`src/rtl/prom_burst_reader_if.sv`:
```
// Handshake and PROM bus bundle for prom_burst_reader.
// The slave side is the burst reader itself. The master side is whatever issues
// bursts, supplies PROM data and consumes the word stream.
interface prom_burst_reader_if #(
    parameter int AW = 5,
    parameter int DW = 8
);
    // Burst request
    logic          start;
    logic [AW-1:0] base;
    logic [AW:0]   len;

    // PROM side
    logic [AW-1:0] rom_a;
    logic          rom_cs_;
    logic [DW-1:0] rom_q;

    // Output stream and status
    logic [DW-1:0] dout;
    logic          dout_valid;
    logic          dout_ready;
    logic          busy;
    logic          done;
    logic [DW-1:0] csum;

    modport slave (
        input  start, base, len, rom_q, dout_ready,
        output rom_a, rom_cs_, dout, dout_valid, busy, done, csum
    );

    modport master (
        output start, base, len, rom_q, dout_ready,
        input  rom_a, rom_cs_, dout, dout_valid, busy, done, csum
    );
endinterface

```
`src/rtl/prom_burst_reader.sv`:
```
// Burst reader for a 32x8 bipolar mapping PROM.
// It fetches len consecutive words starting at base. Addresses wrap at 2**AW.
// Each fetch holds chip select for WAIT+1 cycles, then samples rom_q. The
// fetched word goes out on a valid/ready stream, and a running checksum of the
// burst is kept alongside it.
module prom_burst_reader #(
    parameter int AW   = 5,
    parameter int DW   = 8,
    parameter int WAIT = 1
) (
    input  logic                clk,
    input  logic                rst,
    prom_burst_reader_if.slave  bus
);
    localparam logic [3:0]  WAIT_CNT = 4'(WAIT);
    localparam logic [AW:0] ONE_LEFT = (AW+1)'(1);

    typedef enum logic [1:0] {
        S_IDLE,
        S_ACCESS,
        S_OUTPUT,
        S_DONE
    } state_t;

    state_t        state_q, state_d;
    logic [AW-1:0] addr_q, addr_d;
    logic [AW:0]   remaining_q, remaining_d;
    logic [3:0]    wcnt_q, wcnt_d;
    logic [DW-1:0] dout_q, dout_d;
    logic [DW-1:0] csum_q, csum_d;
    logic          dout_valid_q, dout_valid_d;
    logic          rom_cs_q, rom_cs_d;
    logic          busy_q, busy_d;
    logic          done_q, done_d;

    // Next-state and datapath decode. Every output is derived from the next state,
    // so each output is registered and lines up with the state it belongs to.
    always_comb begin
        // NOTE: every signal gets a default first, so no path can leave one unassigned and infer a latch.
        state_d     = state_q;
        addr_d      = addr_q;
        remaining_d = remaining_q;
        wcnt_d      = wcnt_q;
        dout_d      = dout_q;
        csum_d      = csum_q;

        case (state_q)
            S_IDLE: begin
                if (bus.start) begin
                    csum_d = '0;
                    if (bus.len != '0) begin
                        addr_d      = bus.base;
                        remaining_d = bus.len;
                        wcnt_d      = WAIT_CNT;
                        state_d     = S_ACCESS;
                    end else begin
                        state_d = S_DONE;
                    end
                end
            end
            S_ACCESS: begin
                if (wcnt_q != 4'd0) begin
                    wcnt_d = wcnt_q - 4'd1;
                end else begin
                    dout_d  = bus.rom_q;
                    csum_d  = csum_q + bus.rom_q;
                    state_d = S_OUTPUT;
                end
            end
            S_OUTPUT: begin
                if (dout_valid_q && bus.dout_ready) begin
                    addr_d      = addr_q + 1'b1;
                    remaining_d = remaining_q - ONE_LEFT;
                    if (remaining_q == ONE_LEFT) begin
                        state_d = S_DONE;
                    end else begin
                        wcnt_d  = WAIT_CNT;
                        state_d = S_ACCESS;
                    end
                end
            end
            S_DONE: begin
                state_d = S_IDLE;
            end
            default: begin
                state_d = S_IDLE;
            end
        endcase

        rom_cs_d     = (state_d != S_ACCESS);
        dout_valid_d = (state_d == S_OUTPUT);
        busy_d       = (state_d != S_IDLE);
        done_d       = (state_d == S_DONE);
    end

    // State and output registers. Reset abandons any burst in flight.
    always_ff @(posedge clk or posedge rst) begin
        if (rst) begin
            state_q      <= S_IDLE;
            addr_q       <= '0;
            remaining_q  <= '0;
            wcnt_q       <= '0;
            dout_q       <= '0;
            csum_q       <= '0;
            dout_valid_q <= 1'b0;
            rom_cs_q     <= 1'b1;
            busy_q       <= 1'b0;
            done_q       <= 1'b0;
        end else begin
            // NOTE: non-blocking assignments here, so every flop samples the pre-edge values of the others.
            state_q      <= state_d;
            addr_q       <= addr_d;
            remaining_q  <= remaining_d;
            wcnt_q       <= wcnt_d;
            dout_q       <= dout_d;
            csum_q       <= csum_d;
            dout_valid_q <= dout_valid_d;
            rom_cs_q     <= rom_cs_d;
            busy_q       <= busy_d;
            done_q       <= done_d;
        end
    end

    assign bus.rom_a      = addr_q;
    assign bus.rom_cs_    = rom_cs_q;
    assign bus.dout       = dout_q;
    assign bus.dout_valid = dout_valid_q;
    assign bus.busy       = busy_q;
    assign bus.done       = done_q;
    assign bus.csum       = csum_q;
endmodule

```
`src/flat_wrapper.sv`:
```
// flat-port wrapper written by rule: the top's interface ports become plain ports
module prom_burst_reader_flat 
#(
    parameter int AW   = 5,
    parameter int DW   = 8,
    parameter int WAIT = 1
)
  (clk, rst, bus_start, bus_base, bus_len, bus_rom_q, bus_dout_ready, bus_rom_a, bus_rom_cs_, bus_dout, bus_dout_valid, bus_busy, bus_done, bus_csum);
  prom_burst_reader_if #(.AW(AW), .DW(DW)) bus_i ();
  input  logic clk;
  input  logic rst;
  input wire logic [$bits(bus_i.start)-1:0] bus_start;
  input wire logic [$bits(bus_i.base)-1:0] bus_base;
  input wire logic [$bits(bus_i.len)-1:0] bus_len;
  input wire logic [$bits(bus_i.rom_q)-1:0] bus_rom_q;
  input wire logic [$bits(bus_i.dout_ready)-1:0] bus_dout_ready;
  output wire logic [$bits(bus_i.rom_a)-1:0] bus_rom_a;
  output wire logic [$bits(bus_i.rom_cs_)-1:0] bus_rom_cs_;
  output wire logic [$bits(bus_i.dout)-1:0] bus_dout;
  output wire logic [$bits(bus_i.dout_valid)-1:0] bus_dout_valid;
  output wire logic [$bits(bus_i.busy)-1:0] bus_busy;
  output wire logic [$bits(bus_i.done)-1:0] bus_done;
  output wire logic [$bits(bus_i.csum)-1:0] bus_csum;
  assign bus_i.start = bus_start;
  assign bus_i.base = bus_base;
  assign bus_i.len = bus_len;
  assign bus_i.rom_q = bus_rom_q;
  assign bus_i.dout_ready = bus_dout_ready;
  assign bus_rom_a = bus_i.rom_a;
  assign bus_rom_cs_ = bus_i.rom_cs_;
  assign bus_dout = bus_i.dout;
  assign bus_dout_valid = bus_i.dout_valid;
  assign bus_busy = bus_i.busy;
  assign bus_done = bus_i.done;
  assign bus_csum = bus_i.csum;
  prom_burst_reader #(.AW(AW), .DW(DW), .WAIT(WAIT)) u_core (.clk(clk), .rst(rst), .bus(bus_i));
endmodule
```
`config.mk`:
```
export PLATFORM = asap7
export DESIGN_NAME = prom_burst_reader_flat
export DESIGN_NICKNAME = d
export VERILOG_FILES = /design/src/rtl/prom_burst_reader_if.sv /design/src/rtl/prom_burst_reader.sv /design/src/flat_wrapper.sv
export SDC_FILE = /design/constraint.sdc
export NUM_CORES = 1
export LEC_CHECK = 0
export BUFFER_PORTS_ARGS = -buffer_cell BUFx2_ASAP7_75t_R
export CORE_MARGIN = 2
export CORE_UTILIZATION = 45
export CORNER = BC
export CTS_CLUSTER_DIAMETER = 30
export DETAILED_ROUTE_END_ITERATION = 6
export MAX_ROUTING_LAYER = M5
export PLACE_DENSITY = 0.78
export SYNTH_ARGS = -nofsm -noshare
export SYNTH_HDL_FRONTEND = slang
export SYNTH_SLANG_ARGS = --single-unit
```
`constraint.sdc`:
```
# times in ps, capacitances in fF
create_clock -name clk -period 200 [get_ports clk]
set_input_delay 0 -clock clk [delete_from_list [all_inputs] [get_ports clk]]
set_output_delay 0 -clock clk [all_outputs]
set_load 1 [all_outputs]
```
==> reports/metrics.yaml, run 1 <==
status: "complete, but fails checks"
violations: "negative hold slack, negative setup slack"
ctsLongestPathBuffers: 2
grt_max_degree: 20
start_util_pct: 47.4
die_area_sq_um: 163
dpl-instance-area_sq_um: 42.5
crit_chain: "INVx2 -> AND2x4 -> FAx1 -> INVx1 -> MAJx2 -> AO221x1 -> AND3x2 -> OA31x2 -> OAI22x1"
worstSetupPathType: "reg -> reg"
die_w_um: 12.8
synth.largest_area_cell: "DFFASRHQNx1"
ant_nets: 0
cp_slowest_cell: "DFFASRHQNx1"
wl_m4_um: 70
synth_async_sr_flop_share_pct: 100
ios: 48
vias: 2844
period_needed_ps: 202
slowest_delay_ps: 48
synthCells: 247
fp.dieH_um: 12.8
worst-path-buf-inv: 2
cts_root_buf: "BUFx2"
ys_ff_latch: 37
stdcell_count: 458
cp-start-kind: "flop"
synthTopCellsByArea: "DFFASRHQNx1 (41%), OA21x2 (5.3%), AO21x1 (5.1%)"
grt_overflow_total: 0
rsz0062_at_grt: "true"
min_path_type: "in -> reg"
io_buffers: 47
fin_area_sq_um: 46.5
fmax_mhz: 4950
route.detailed.drc: 0
hold_violations: 1
dp_cells: 405
final_common_cell: "BUFx2"
dr_wl_m3_um: 386
synth_area_sq_um: 34.5
dr.pass1.iters: 4
cts.sinks: 37
slew_headroom_pct: 61.4
wl_m2_um: 287
p_leak_nw: 24.2
drive_gt1_share_pct: 48.0
path_delay_family: "compound AO/OA/AOI/OAI gates"
skew_ps: 4.38
maxCapViolations: 0
critical_path_required_ps: 228
first_iter_violations: 75
p_per_area_nw_per_um2: 39000
fin_ws_ps: -1.90
clkTransAtPathRegs_ps: 26
fin_util_pct: 63.9
power.total_w: 0.00181
vias_per_cell: 6.21
cts.htree.levels: 2
syn_area_per_cell_sq_um: 0.140
grt_pass1_vias: 2666
nets: 420
clkLatencyLatePin_ps: 39
antenna_cells: 0
hold_ws_ps: -0.117
coreArea_sq_um: 72.8
synth_top_area_share_pct: 40.7
synth_flop_cell: "DFFASRHQNx1"
setup_viol: 1
yosysSeqAreaShare_pct: 40.7
cts_buffers: 5
peakVddDrop_mv: 9.15
grt_pass1_wl_mm: 1.25
routed_wl_um: 767
dp_hpwl_um: 577
final_cell_mix: "BUFx2 (96), DFFASRHQNx1 (37), TIEHIx1 (37)"
ys_types: 36
crit_fanout: 2
placementRows: 31
critical_path_arrival_ps: 230
cts_tree: "built"
syn2layout_area_growth_pct: 34.9
track_usage_pct: 7.53
drt-wirelength-per-cell_um: 1.67
gp_congestion: 0.627
end_kind: "flop"
drv_slew: 0
worstMarginPinSlew_ps: 124
ys.warnings.count: 1
period_share_pct: 101
-- timing repair --
item,CTS,global route
pin swaps,3,3
gates cloned,0,0
hold buffers,43,0
setup buffers,2,1
gates resized for setup,0,2
setup endpoints to repair,1,2
hold endpoints to repair,41,0
-- logic make-up (layout without fill, tap and decap cells) --
family	count (synthesis)	in the layout	synth area share (%)
AO/OA/AOI/OAI	81	81	27.4
XOR/XNOR	6	6	2.79
adder cells (fa/ha/maj)	5	5	2.11
buffers and inverters	45	158	7.10
flip-flops	37	37	40.7
other	1	37	0.127
AND/OR/NAND/NOR	72	72	19.8
-- final timing paths --
path	from	endpoint	slack [ps]	cells after the start
min in group asynchronous	rst	u_core.bus.csum[5]$_DFFE_PP0P_	11	4
worst max register to register	u_core.bus.csum[0]$_DFFE_PP0P_	u_core.bus.csum[6]$_DFFE_PP0P_	-2	9
worst max-delay path	u_core.bus.csum[0]$_DFFE_PP0P_	u_core.bus.csum[6]$_DFFE_PP0P_	-2	9
worst min register to register	u_core.bus.csum[5]$_DFFE_PP0P_	u_core.bus.csum[5]$_DFFE_PP0P_	40	1
max in group asynchronous	rst	u_core.remaining_q[4]$_DFFE_PP0P_	122	5
worst min-delay path	bus_base[1]	u_core.bus.rom_a[1]$_DFFE_PP0P_	-0.1	4
-- through the flow --
stage	worst slack (ps)	TNS (ps)
finish	-1.90	-1.90
global route	-6.12	-7.69
CTS	-4.65	-4.65
detailed placement	-6.18	-6.18
global placement	-4.34	-4.34
floorplan	-13.5	-30.7
-- synthesized netlist by cell type, types with 6 or more instances --
cell	count
OA21x2	18
NAND2x1	8
BUFx2	6
DFFASRHQNx1	37
OR3x1	9
AO32x1	8
NOR2x1	7
AND2x2	12
INVx1	36
AND3x1	10
AO21x1	20
OAI21x1	7
OR2x2	15
AOI21x1	7
-- cell type report --
class                      count  area (sq um)
tie                           37          1.62
sequential                    37          14.0
multi-input combinational    164          18.0
timing repair buffer         115          8.81
fill                         385          26.3
clock buffer                   7         0.612
tap                           62          1.81
inverter                      36          1.60
-- per-layer routing --
| layer | part of all wire (%) | track usage, % |
|---|---|---|
| M4 | 9.1 | 2.10 |
| M2 | 37 | 12.2 |
| M5 | 2.9 | 1.41 |
| M6 | 0 | - |
| M7 | 0 | - |
| M3 | 50 | 12.2 |
-- sequential cells by signal, indices dropped and copies added (netlist names) --
signal,count
u_core.bus.busy,1
u_core.bus.done,1
u_core.bus.rom_cs_,1
u_core.remaining_q,6
u_core.wcnt_q,4
u_core.bus.dout,8
u_core.state_q,2
u_core.bus.rom_a,5
u_core.bus.csum,8
u_core.bus.dout_valid,1
-- worst register-to-register path: stages, from the launching register on --
cell and delay [ps]:
DFFASRHQNx1 48, INVx2 8, AND2x4 15, FAx1 19, INVx1 11, MAJx2 22
AO221x1 24, AND3x2 17, OA31x2 18, OAI22x1 9
-- power by group --
group | total (W) | switching, W | internal, W
registers | 0.000539 | 0.0000916 | 0.000447
clock network | 0.000153 | 0.0000907 | 0.0000626
logic | 0.00112 | 0.000528 | 0.000594
Note: power is estimated with default switching activity, not from simulation.
==> inputs of run 2 (changes only) <==
SETUP_SLACK_MARGIN = 2.0   (was unset)
==> run 2 against run 1 <==
  * The run still ends with negative hold slack, negative setup slack unresolved
  * Non-clock buffer count unchanged
  * First-iteration DRC count did not move
  * Final cell count unchanged
  * Register-to-register slack about the same
  * Clock power hardly changed
  * Fmax is essentially flat
  * Clock skew unchanged
  * Combinational power about the same
  * Final area about the same
  * Power rose by 0.11%
  * Largest cell class unchanged
  * Highest routed layer unchanged
==> reports/metrics.yaml, run 2 (synthesized netlist as in run 1, its figures left out) <==
cts_buffers: 5  # unchanged
coreArea_sq_um: 72.8  # unchanged
slowest_delay_ps: 48  # about the same
cp-start-kind: "flop"  # unchanged
peakVddDrop_mv: 9.16  # was 9.15 mV
fmax_mhz: 4950  # about the same
period_share_pct: 101  # about the same
critical_path_arrival_ps: 230  # about the same
r2r_slack_ps: -2  # about the same
wl_m4_um: 70  # unchanged
crit_chain: "INVx2 -> AND2x4 -> FAx1 -> INVx1 -> MAJx2 -> AO221x1 -> AND3x2 -> OA31x2 -> OAI22x1"  # unchanged
nets: 420  # unchanged
hold_violations: 1  # unchanged
placementRows: 31  # unchanged
hold_depth: 4  # unchanged
maxCapViolations: 0  # unchanged
crit_start: "u_core.bus.csum[0]$_DFFE_PP0P_"  # unchanged
fin_ws_ps: -1.84  # was -1.90 ps
die_w_um: 12.8  # unchanged
hold_end: "u_core.bus.rom_a[1]$_DFFE_PP0P_"  # unchanged
hold_ws_ps: -0.117  # unchanged
min_path_type: "in -> reg"  # unchanged
setup_viol: 1  # unchanged
first_iter_violations: 75  # unchanged
fin_area_sq_um: 46.5  # about the same
drv_slew: 0  # unchanged
ios: 48  # unchanged
critical_path_required_ps: 228  # about the same
status: "complete, but fails checks"  # unchanged
grt_pass1_vias: 2666  # unchanged
path_delay_family: "compound AO/OA/AOI/OAI gates"  # unchanged
route.detailed.drc: 0  # unchanged
fp.dieH_um: 12.8  # unchanged
start_util_pct: 47.4  # unchanged
cts_tree: "built"  # unchanged
worstSetupPathType: "reg -> reg"  # unchanged
drive_gt1_share_pct: 48.2  # was 48.0%
timing.rr.end: "u_core.bus.csum[6]$_DFFE_PP0P_"  # unchanged
vias: 2842  # was 2844
clkTransAtPathRegs_ps: 26  # about the same
routed_wl_um: 767  # unchanged
min-delay-start: "bus_base[1]"  # unchanged
p_per_area_nw_per_um2: 39000  # about the same
grt_pass1_wl_mm: 1.25  # unchanged
ctsLongestPathBuffers: 2  # unchanged
grt_max_degree: 20  # unchanged
violations: "negative hold slack, negative setup slack"  # unchanged
drt-wirelength-per-cell_um: 1.67  # unchanged
wl_m2_um: 287  # unchanged
rsz0062_at_grt: "true"  # unchanged
dr.pass1.iters: 4  # unchanged
crit_fanout: 2  # unchanged
final_cell_mix: "BUFx2 (96), DFFASRHQNx1 (37), TIEHIx1 (37)"  # unchanged
ant_nets: 0  # unchanged
end_kind: "flop"  # unchanged
cp_slowest_cell: "DFFASRHQNx1"  # unchanged
fin_setup_tns_ps: -1.84  # was -1.90 ps
final_common_cell: "BUFx2"  # unchanged
skew_ps: 4.38  # unchanged
r2r-start: "u_core.bus.csum[0]$_DFFE_PP0P_"  # unchanged
clkLatencyLatePin_ps: 39  # about the same
vias_per_cell: 6.21  # about the same
worstMarginPinSlew_ps: 124  # about the same
io_buffers: 47  # unchanged
cts_root_buf: "BUFx2"  # unchanged
dr_wl_m3_um: 386  # unchanged
slew_headroom_pct: 61.3  # was 61.4%
dp_hpwl_um: 577  # unchanged
track_usage_pct: 7.53  # unchanged
grt_overflow_total: 0  # unchanged
rr_worst_depth: 9  # unchanged
gp_congestion: 0.627  # unchanged
antenna_cells: 0  # unchanged
p_leak_nw: 24.2  # about the same
cts.htree.levels: 2  # unchanged
die_area_sq_um: 163  # unchanged
dpl-instance-area_sq_um: 42.5  # unchanged
cts.sinks: 37  # unchanged
syn2layout_area_growth_pct: 34.9  # about the same
worst-path-buf-inv: 2  # unchanged
period_needed_ps: 202  # about the same
## run 2: cell types whose count changed in the layout (fill, tap and decap cells not counted)
| cell | delta |
|---|---|
| OR3x2 | +1 |
| OR3x1 | -1 |
## run 2: tightest hold or removal path, stage by stage
cell	delay, ps
BUFx2	10
BUFx2	12
AO21x1	14
AO32x1	18
## run 2: worst max-delay path by stage
| stage | to | slack (ps) | cells after the start |
|---|---|---|---|
| 2_1_floorplan | u_core.wcnt_q[2]$_DFFE_PP0P_ | -14 | 9 |
| 3_3_place_gp | u_core.bus.csum[6]$_DFFE_PP0P_ | -4 | 9 |
| 3_5_place_dp | u_core.bus.csum[6]$_DFFE_PP0P_ | -6 | 9 |
| 4_1_cts | u_core.bus.csum[6]$_DFFE_PP0P_ | -5 | 9 |
| 5_1_grt | u_core.bus.csum[6]$_DFFE_PP0P_ | -6 | 9 |
| 6_report | u_core.bus.csum[6]$_DFFE_PP0P_ | -2 | 9 |
## run 2: final cells by class
class / count / area [sq um]
Timing Repair Buffer: 115 / 8.81
Fill cell: 385 / 26.2
Tie cell: 37 / 1.62
Tap cell: 62 / 1.81
Sequential cell: 37 / 14.0
Multi-Input combinational cell: 164 / 18.1
Clock buffer: 7 / 0.612
Inverter: 36 / 1.60
## run 2: timing repair
item,CTS,global route
hold buffers,43,0
cloned,0,0
endpoints found under the hold margin,41,0
pin swaps,3,4
setup endpoints to repair,1,4
gates resized for setup,0,3
setup buffers,2,1
## run 2: stage by stage
step | total power (W) | instances | util, % | setup slack (ps)
finish | 0.00182 | 458 | 63.9 | -1.84
global route | 0.00189 | 458 | 63.9 | -6.12
CTS | 0.00181 | 457 | 63.8 | -4.65
detailed placement | 0.00163 | 405 | 58.4 | -6.18
global placement | 0.00161 | 405 | 58.4 | -4.34
floorplan | 0.00138 | 283 | - | -13.5
## run 2: where the power goes
group | internal, W | switching [W]
clock | 0.0000626 | 0.0000907
sequential | 0.000447 | 0.0000916
combinational | 0.000595 | 0.000528
## run 2: routing by layer
metal / track usage (%) / share of wire, % / up-vias
M6: - / 0 / 0
M7: - / 0 / -
M3: 12.2 / 50 / 151
M5: 1.41 / 2.9 / 0
M2: 12.2 / 37 / 1547
M4: 2.10 / 9.1 / 28
M1: - / - / 1116
==> inputs of run 3 (changes only) <==
RECOVER_POWER = 100   (was unset)
TNS_END_PERCENT = 10   (was unset)
==> run 3 against run 2 <==
  * The flow finishes with violations (negative setup slack)
  * Register-to-register slack worse by 7 ps
  * Global-route usage is 0.15 points higher
  * Wire length is 3.3% higher
  * Fmax is 3.2% lower
  * Clock skew is 0.96 ps lower
  * Worst hold slack better by 2.9 ps
  * Sequential share of layout area is 0.23 points lower
  * Final area is 0.78% higher
==> reports/metrics.yaml, run 3 (synthesized netlist as in run 1, its figures left out) <==
status: "complete, but fails checks"  # unchanged
violations: "negative setup slack"  # was negative hold slack, negative setup slack
critical_path_required_ps: 227  # was 228 ps
clkTransAtPathRegs_ps: 27  # was 26 ps
final_common_cell: "BUFx2"  # unchanged
hold_ws_ps: 2.77  # was -0.117 ps
drive_gt1_share_pct: 48.1  # was 48.2%
slowest_delay_ps: 46  # was 48 ps
end_kind: "flop"  # unchanged
p_leak_nw: 24.2  # about the same
crit_fanout: 2  # unchanged
fin_ws_ps: -8.43  # was -1.84 ps
die_w_um: 12.8  # unchanged
first_iter_violations: 104  # was 75
gp_congestion: 0.627  # about the same
period_share_pct: 104  # was 101%
crit_top_cell: "INVx1"
grt_max_degree: 16  # was 20
grt_overflow_total: 0  # unchanged
vias: 2953  # was 2842
placementRows: 31  # unchanged
skew_ps: 3.41  # was 4.38 ps
crit_chain: "INVx1 -> AND2x2 -> FAx1 -> INVx1 -> MAJx2 -> AO221x1 -> AND3x1 -> OA31x2 -> OAI22x1"  # was INVx2 -> AND2x4 -> FAx1 -> INVx1 -> MAJx2 -> AO221x1 -> AND3x2 -> OA31x2 -> OAI22x1
dp_cells: 409  # was 405
worstMarginPinSlew_ps: 55.4  # was 124 ps
p_per_area_nw_per_um2: 39000  # about the same
die_area_sq_um: 163  # unchanged
coreArea_sq_um: 72.8  # unchanged
setup_viol: 7  # was 1
cp-start-kind: "flop"  # unchanged
min_path_type: "in -> async"  # was in -> reg
cts.sinks: 37  # unchanged
period_needed_ps: 208  # was 202 ps
start_util_pct: 47.4  # unchanged
cts_buffers: 5  # unchanged
grt_pass1_wl_mm: 1.28  # was 1.25 mm
drv_slew: 0  # unchanged
vias_per_cell: 6.32  # was 6.21
ctsLongestPathBuffers: 2  # unchanged
syn2layout_area_growth_pct: 36.0  # was 34.9%
final_cell_mix: "BUFx2 (111), DFFASRHQNx1 (37), TIEHIx1 (37)"  # was BUFx2 (96), DFFASRHQNx1 (37), TIEHIx1 (37)
cp_slowest_cell: "DFFASRHQNx1"  # unchanged
cts_tree: "built"  # unchanged
slew_headroom_pct: 82.7  # was 61.3%
dr.pass1.iters: 4  # unchanged
hold_violations: 0  # was 1
clkLatencyLatePin_ps: 40  # was 39 ps
maxCapViolations: 0  # unchanged
nets: 428  # was 420
cts.htree.levels: 2  # unchanged
dp_hpwl_um: 597  # was 577 um
peakVddDrop_mv: 7.90  # was 9.16 mV
antenna_cells: 0  # unchanged
fin_setup_tns_ps: -25.3  # was -1.84 ps
cts_root_buf: "BUFx2"  # unchanged
track_usage_pct: 7.68  # was 7.53%
fin_util_pct: 64.4  # was 63.9%
stdcell_count: 467  # was 458
critical_path_arrival_ps: 235  # was 230 ps
fp.dieH_um: 12.8  # unchanged
routed_wl_um: 792  # was 767 um
io_buffers: 47  # unchanged
worstSetupPathType: "reg -> reg"  # unchanged
ios: 48  # unchanged
drt-wirelength-per-cell_um: 1.70  # was 1.67 um
route.detailed.drc: 0  # unchanged
grt_pass1_vias: 2771  # was 2666
fmax_mhz: 4800  # was 4950 MHz
ant_nets: 0  # unchanged
rsz0062_at_grt: "true"  # unchanged
## run 3: cell types whose count changed in the layout (fill, tap and decap cells not counted), sizes merged
cell,before,now
BUF,122,129
INV,36,38
## run 3: final cells by class
type / instances / area (sq um)
clock buffer: 6 / 0.598
clock inverter: 2 / 0.146
fill: 411 / 25.9
inverter: 36 / 1.59
multi-input combinational: 164 / 17.8
sequential: 37 / 14.0
tap: 62 / 1.81
tie: 37 / 1.62
timing repair buffer: 123 / 9.27
## run 3: power breakdown
group          switching, W  internal (W)  total [W]
combinational      0.000535      0.000591    0.00113
clock             0.0000995     0.0000733   0.000173
sequential        0.0000856      0.000447   0.000533
total              0.000720       0.00111    0.00183
## run 3: critical path, delay by kind of cell, from the launching register on
family / cells / cell delay [ps]
buf+inv: 2 / 20
flops: 1 / 46
compound gates: 3 / 52
simple gates: 2 / 36
fa+ha+maj: 2 / 41
## run 3: worst paths after layout
path / startpoint / to / slack [ps] / depth (start not counted)
worst max-delay path: u_core.bus.csum[0]$_DFFE_PP0P_ / u_core.bus.csum[6]$_DFFE_PP0P_ / -8 / 9
worst min-delay path: rst / u_core.remaining_q[5]$_DFFE_PP0P_ / 3 / 5
worst max register to register: u_core.bus.csum[0]$_DFFE_PP0P_ / u_core.bus.csum[6]$_DFFE_PP0P_ / -8 / 9
worst min register to register: u_core.bus.csum[5]$_DFFE_PP0P_ / u_core.bus.csum[5]$_DFFE_PP0P_ / 41 / 1
max in group asynchronous: rst / u_core.bus.rom_cs_$_DFF_PP1_ / 165 / 5
min in group clk: bus_rom_q[0] / u_core.bus.dout[0]$_DFFE_PP0P_ / 3 / 4
## run 3: routing by layer
layer,track usage (%),wire length [um],vias to the layer above
M7,-,0,-
M5,2.18,35,0
M3,12.2,397,166
M6,-,0,0
M4,2.08,75,28
M2,12.2,283,1626
M1,-,-,1133
## run 3: what timing repair did
action / in CTS / in global routing
hold endpoints to repair: 36 / 2
pin swaps: 0 / 4
cloned: 0 / 0
hold buffers: 47 / 2
endpoints found under the setup margin: 1 / 5
resized for setup: 0 / 2
setup buffers: 0 / 1
## run 3: through the flow
stage / total power [W] / setup slack [ps] / instance area, sq um
6_report: 0.00183 / -8.43 / 46.9
4_1_cts: 0.00185 / -8.63 / 46.9
5_1_grt: 0.00191 / -15.8 / 46.9
3_5_place_dp: 0.00164 / -4.36 / 42.7
3_3_place_gp: 0.00163 / -1.01 / 42.7
2_1_floorplan: 0.00138 / -13.5 / 36.1
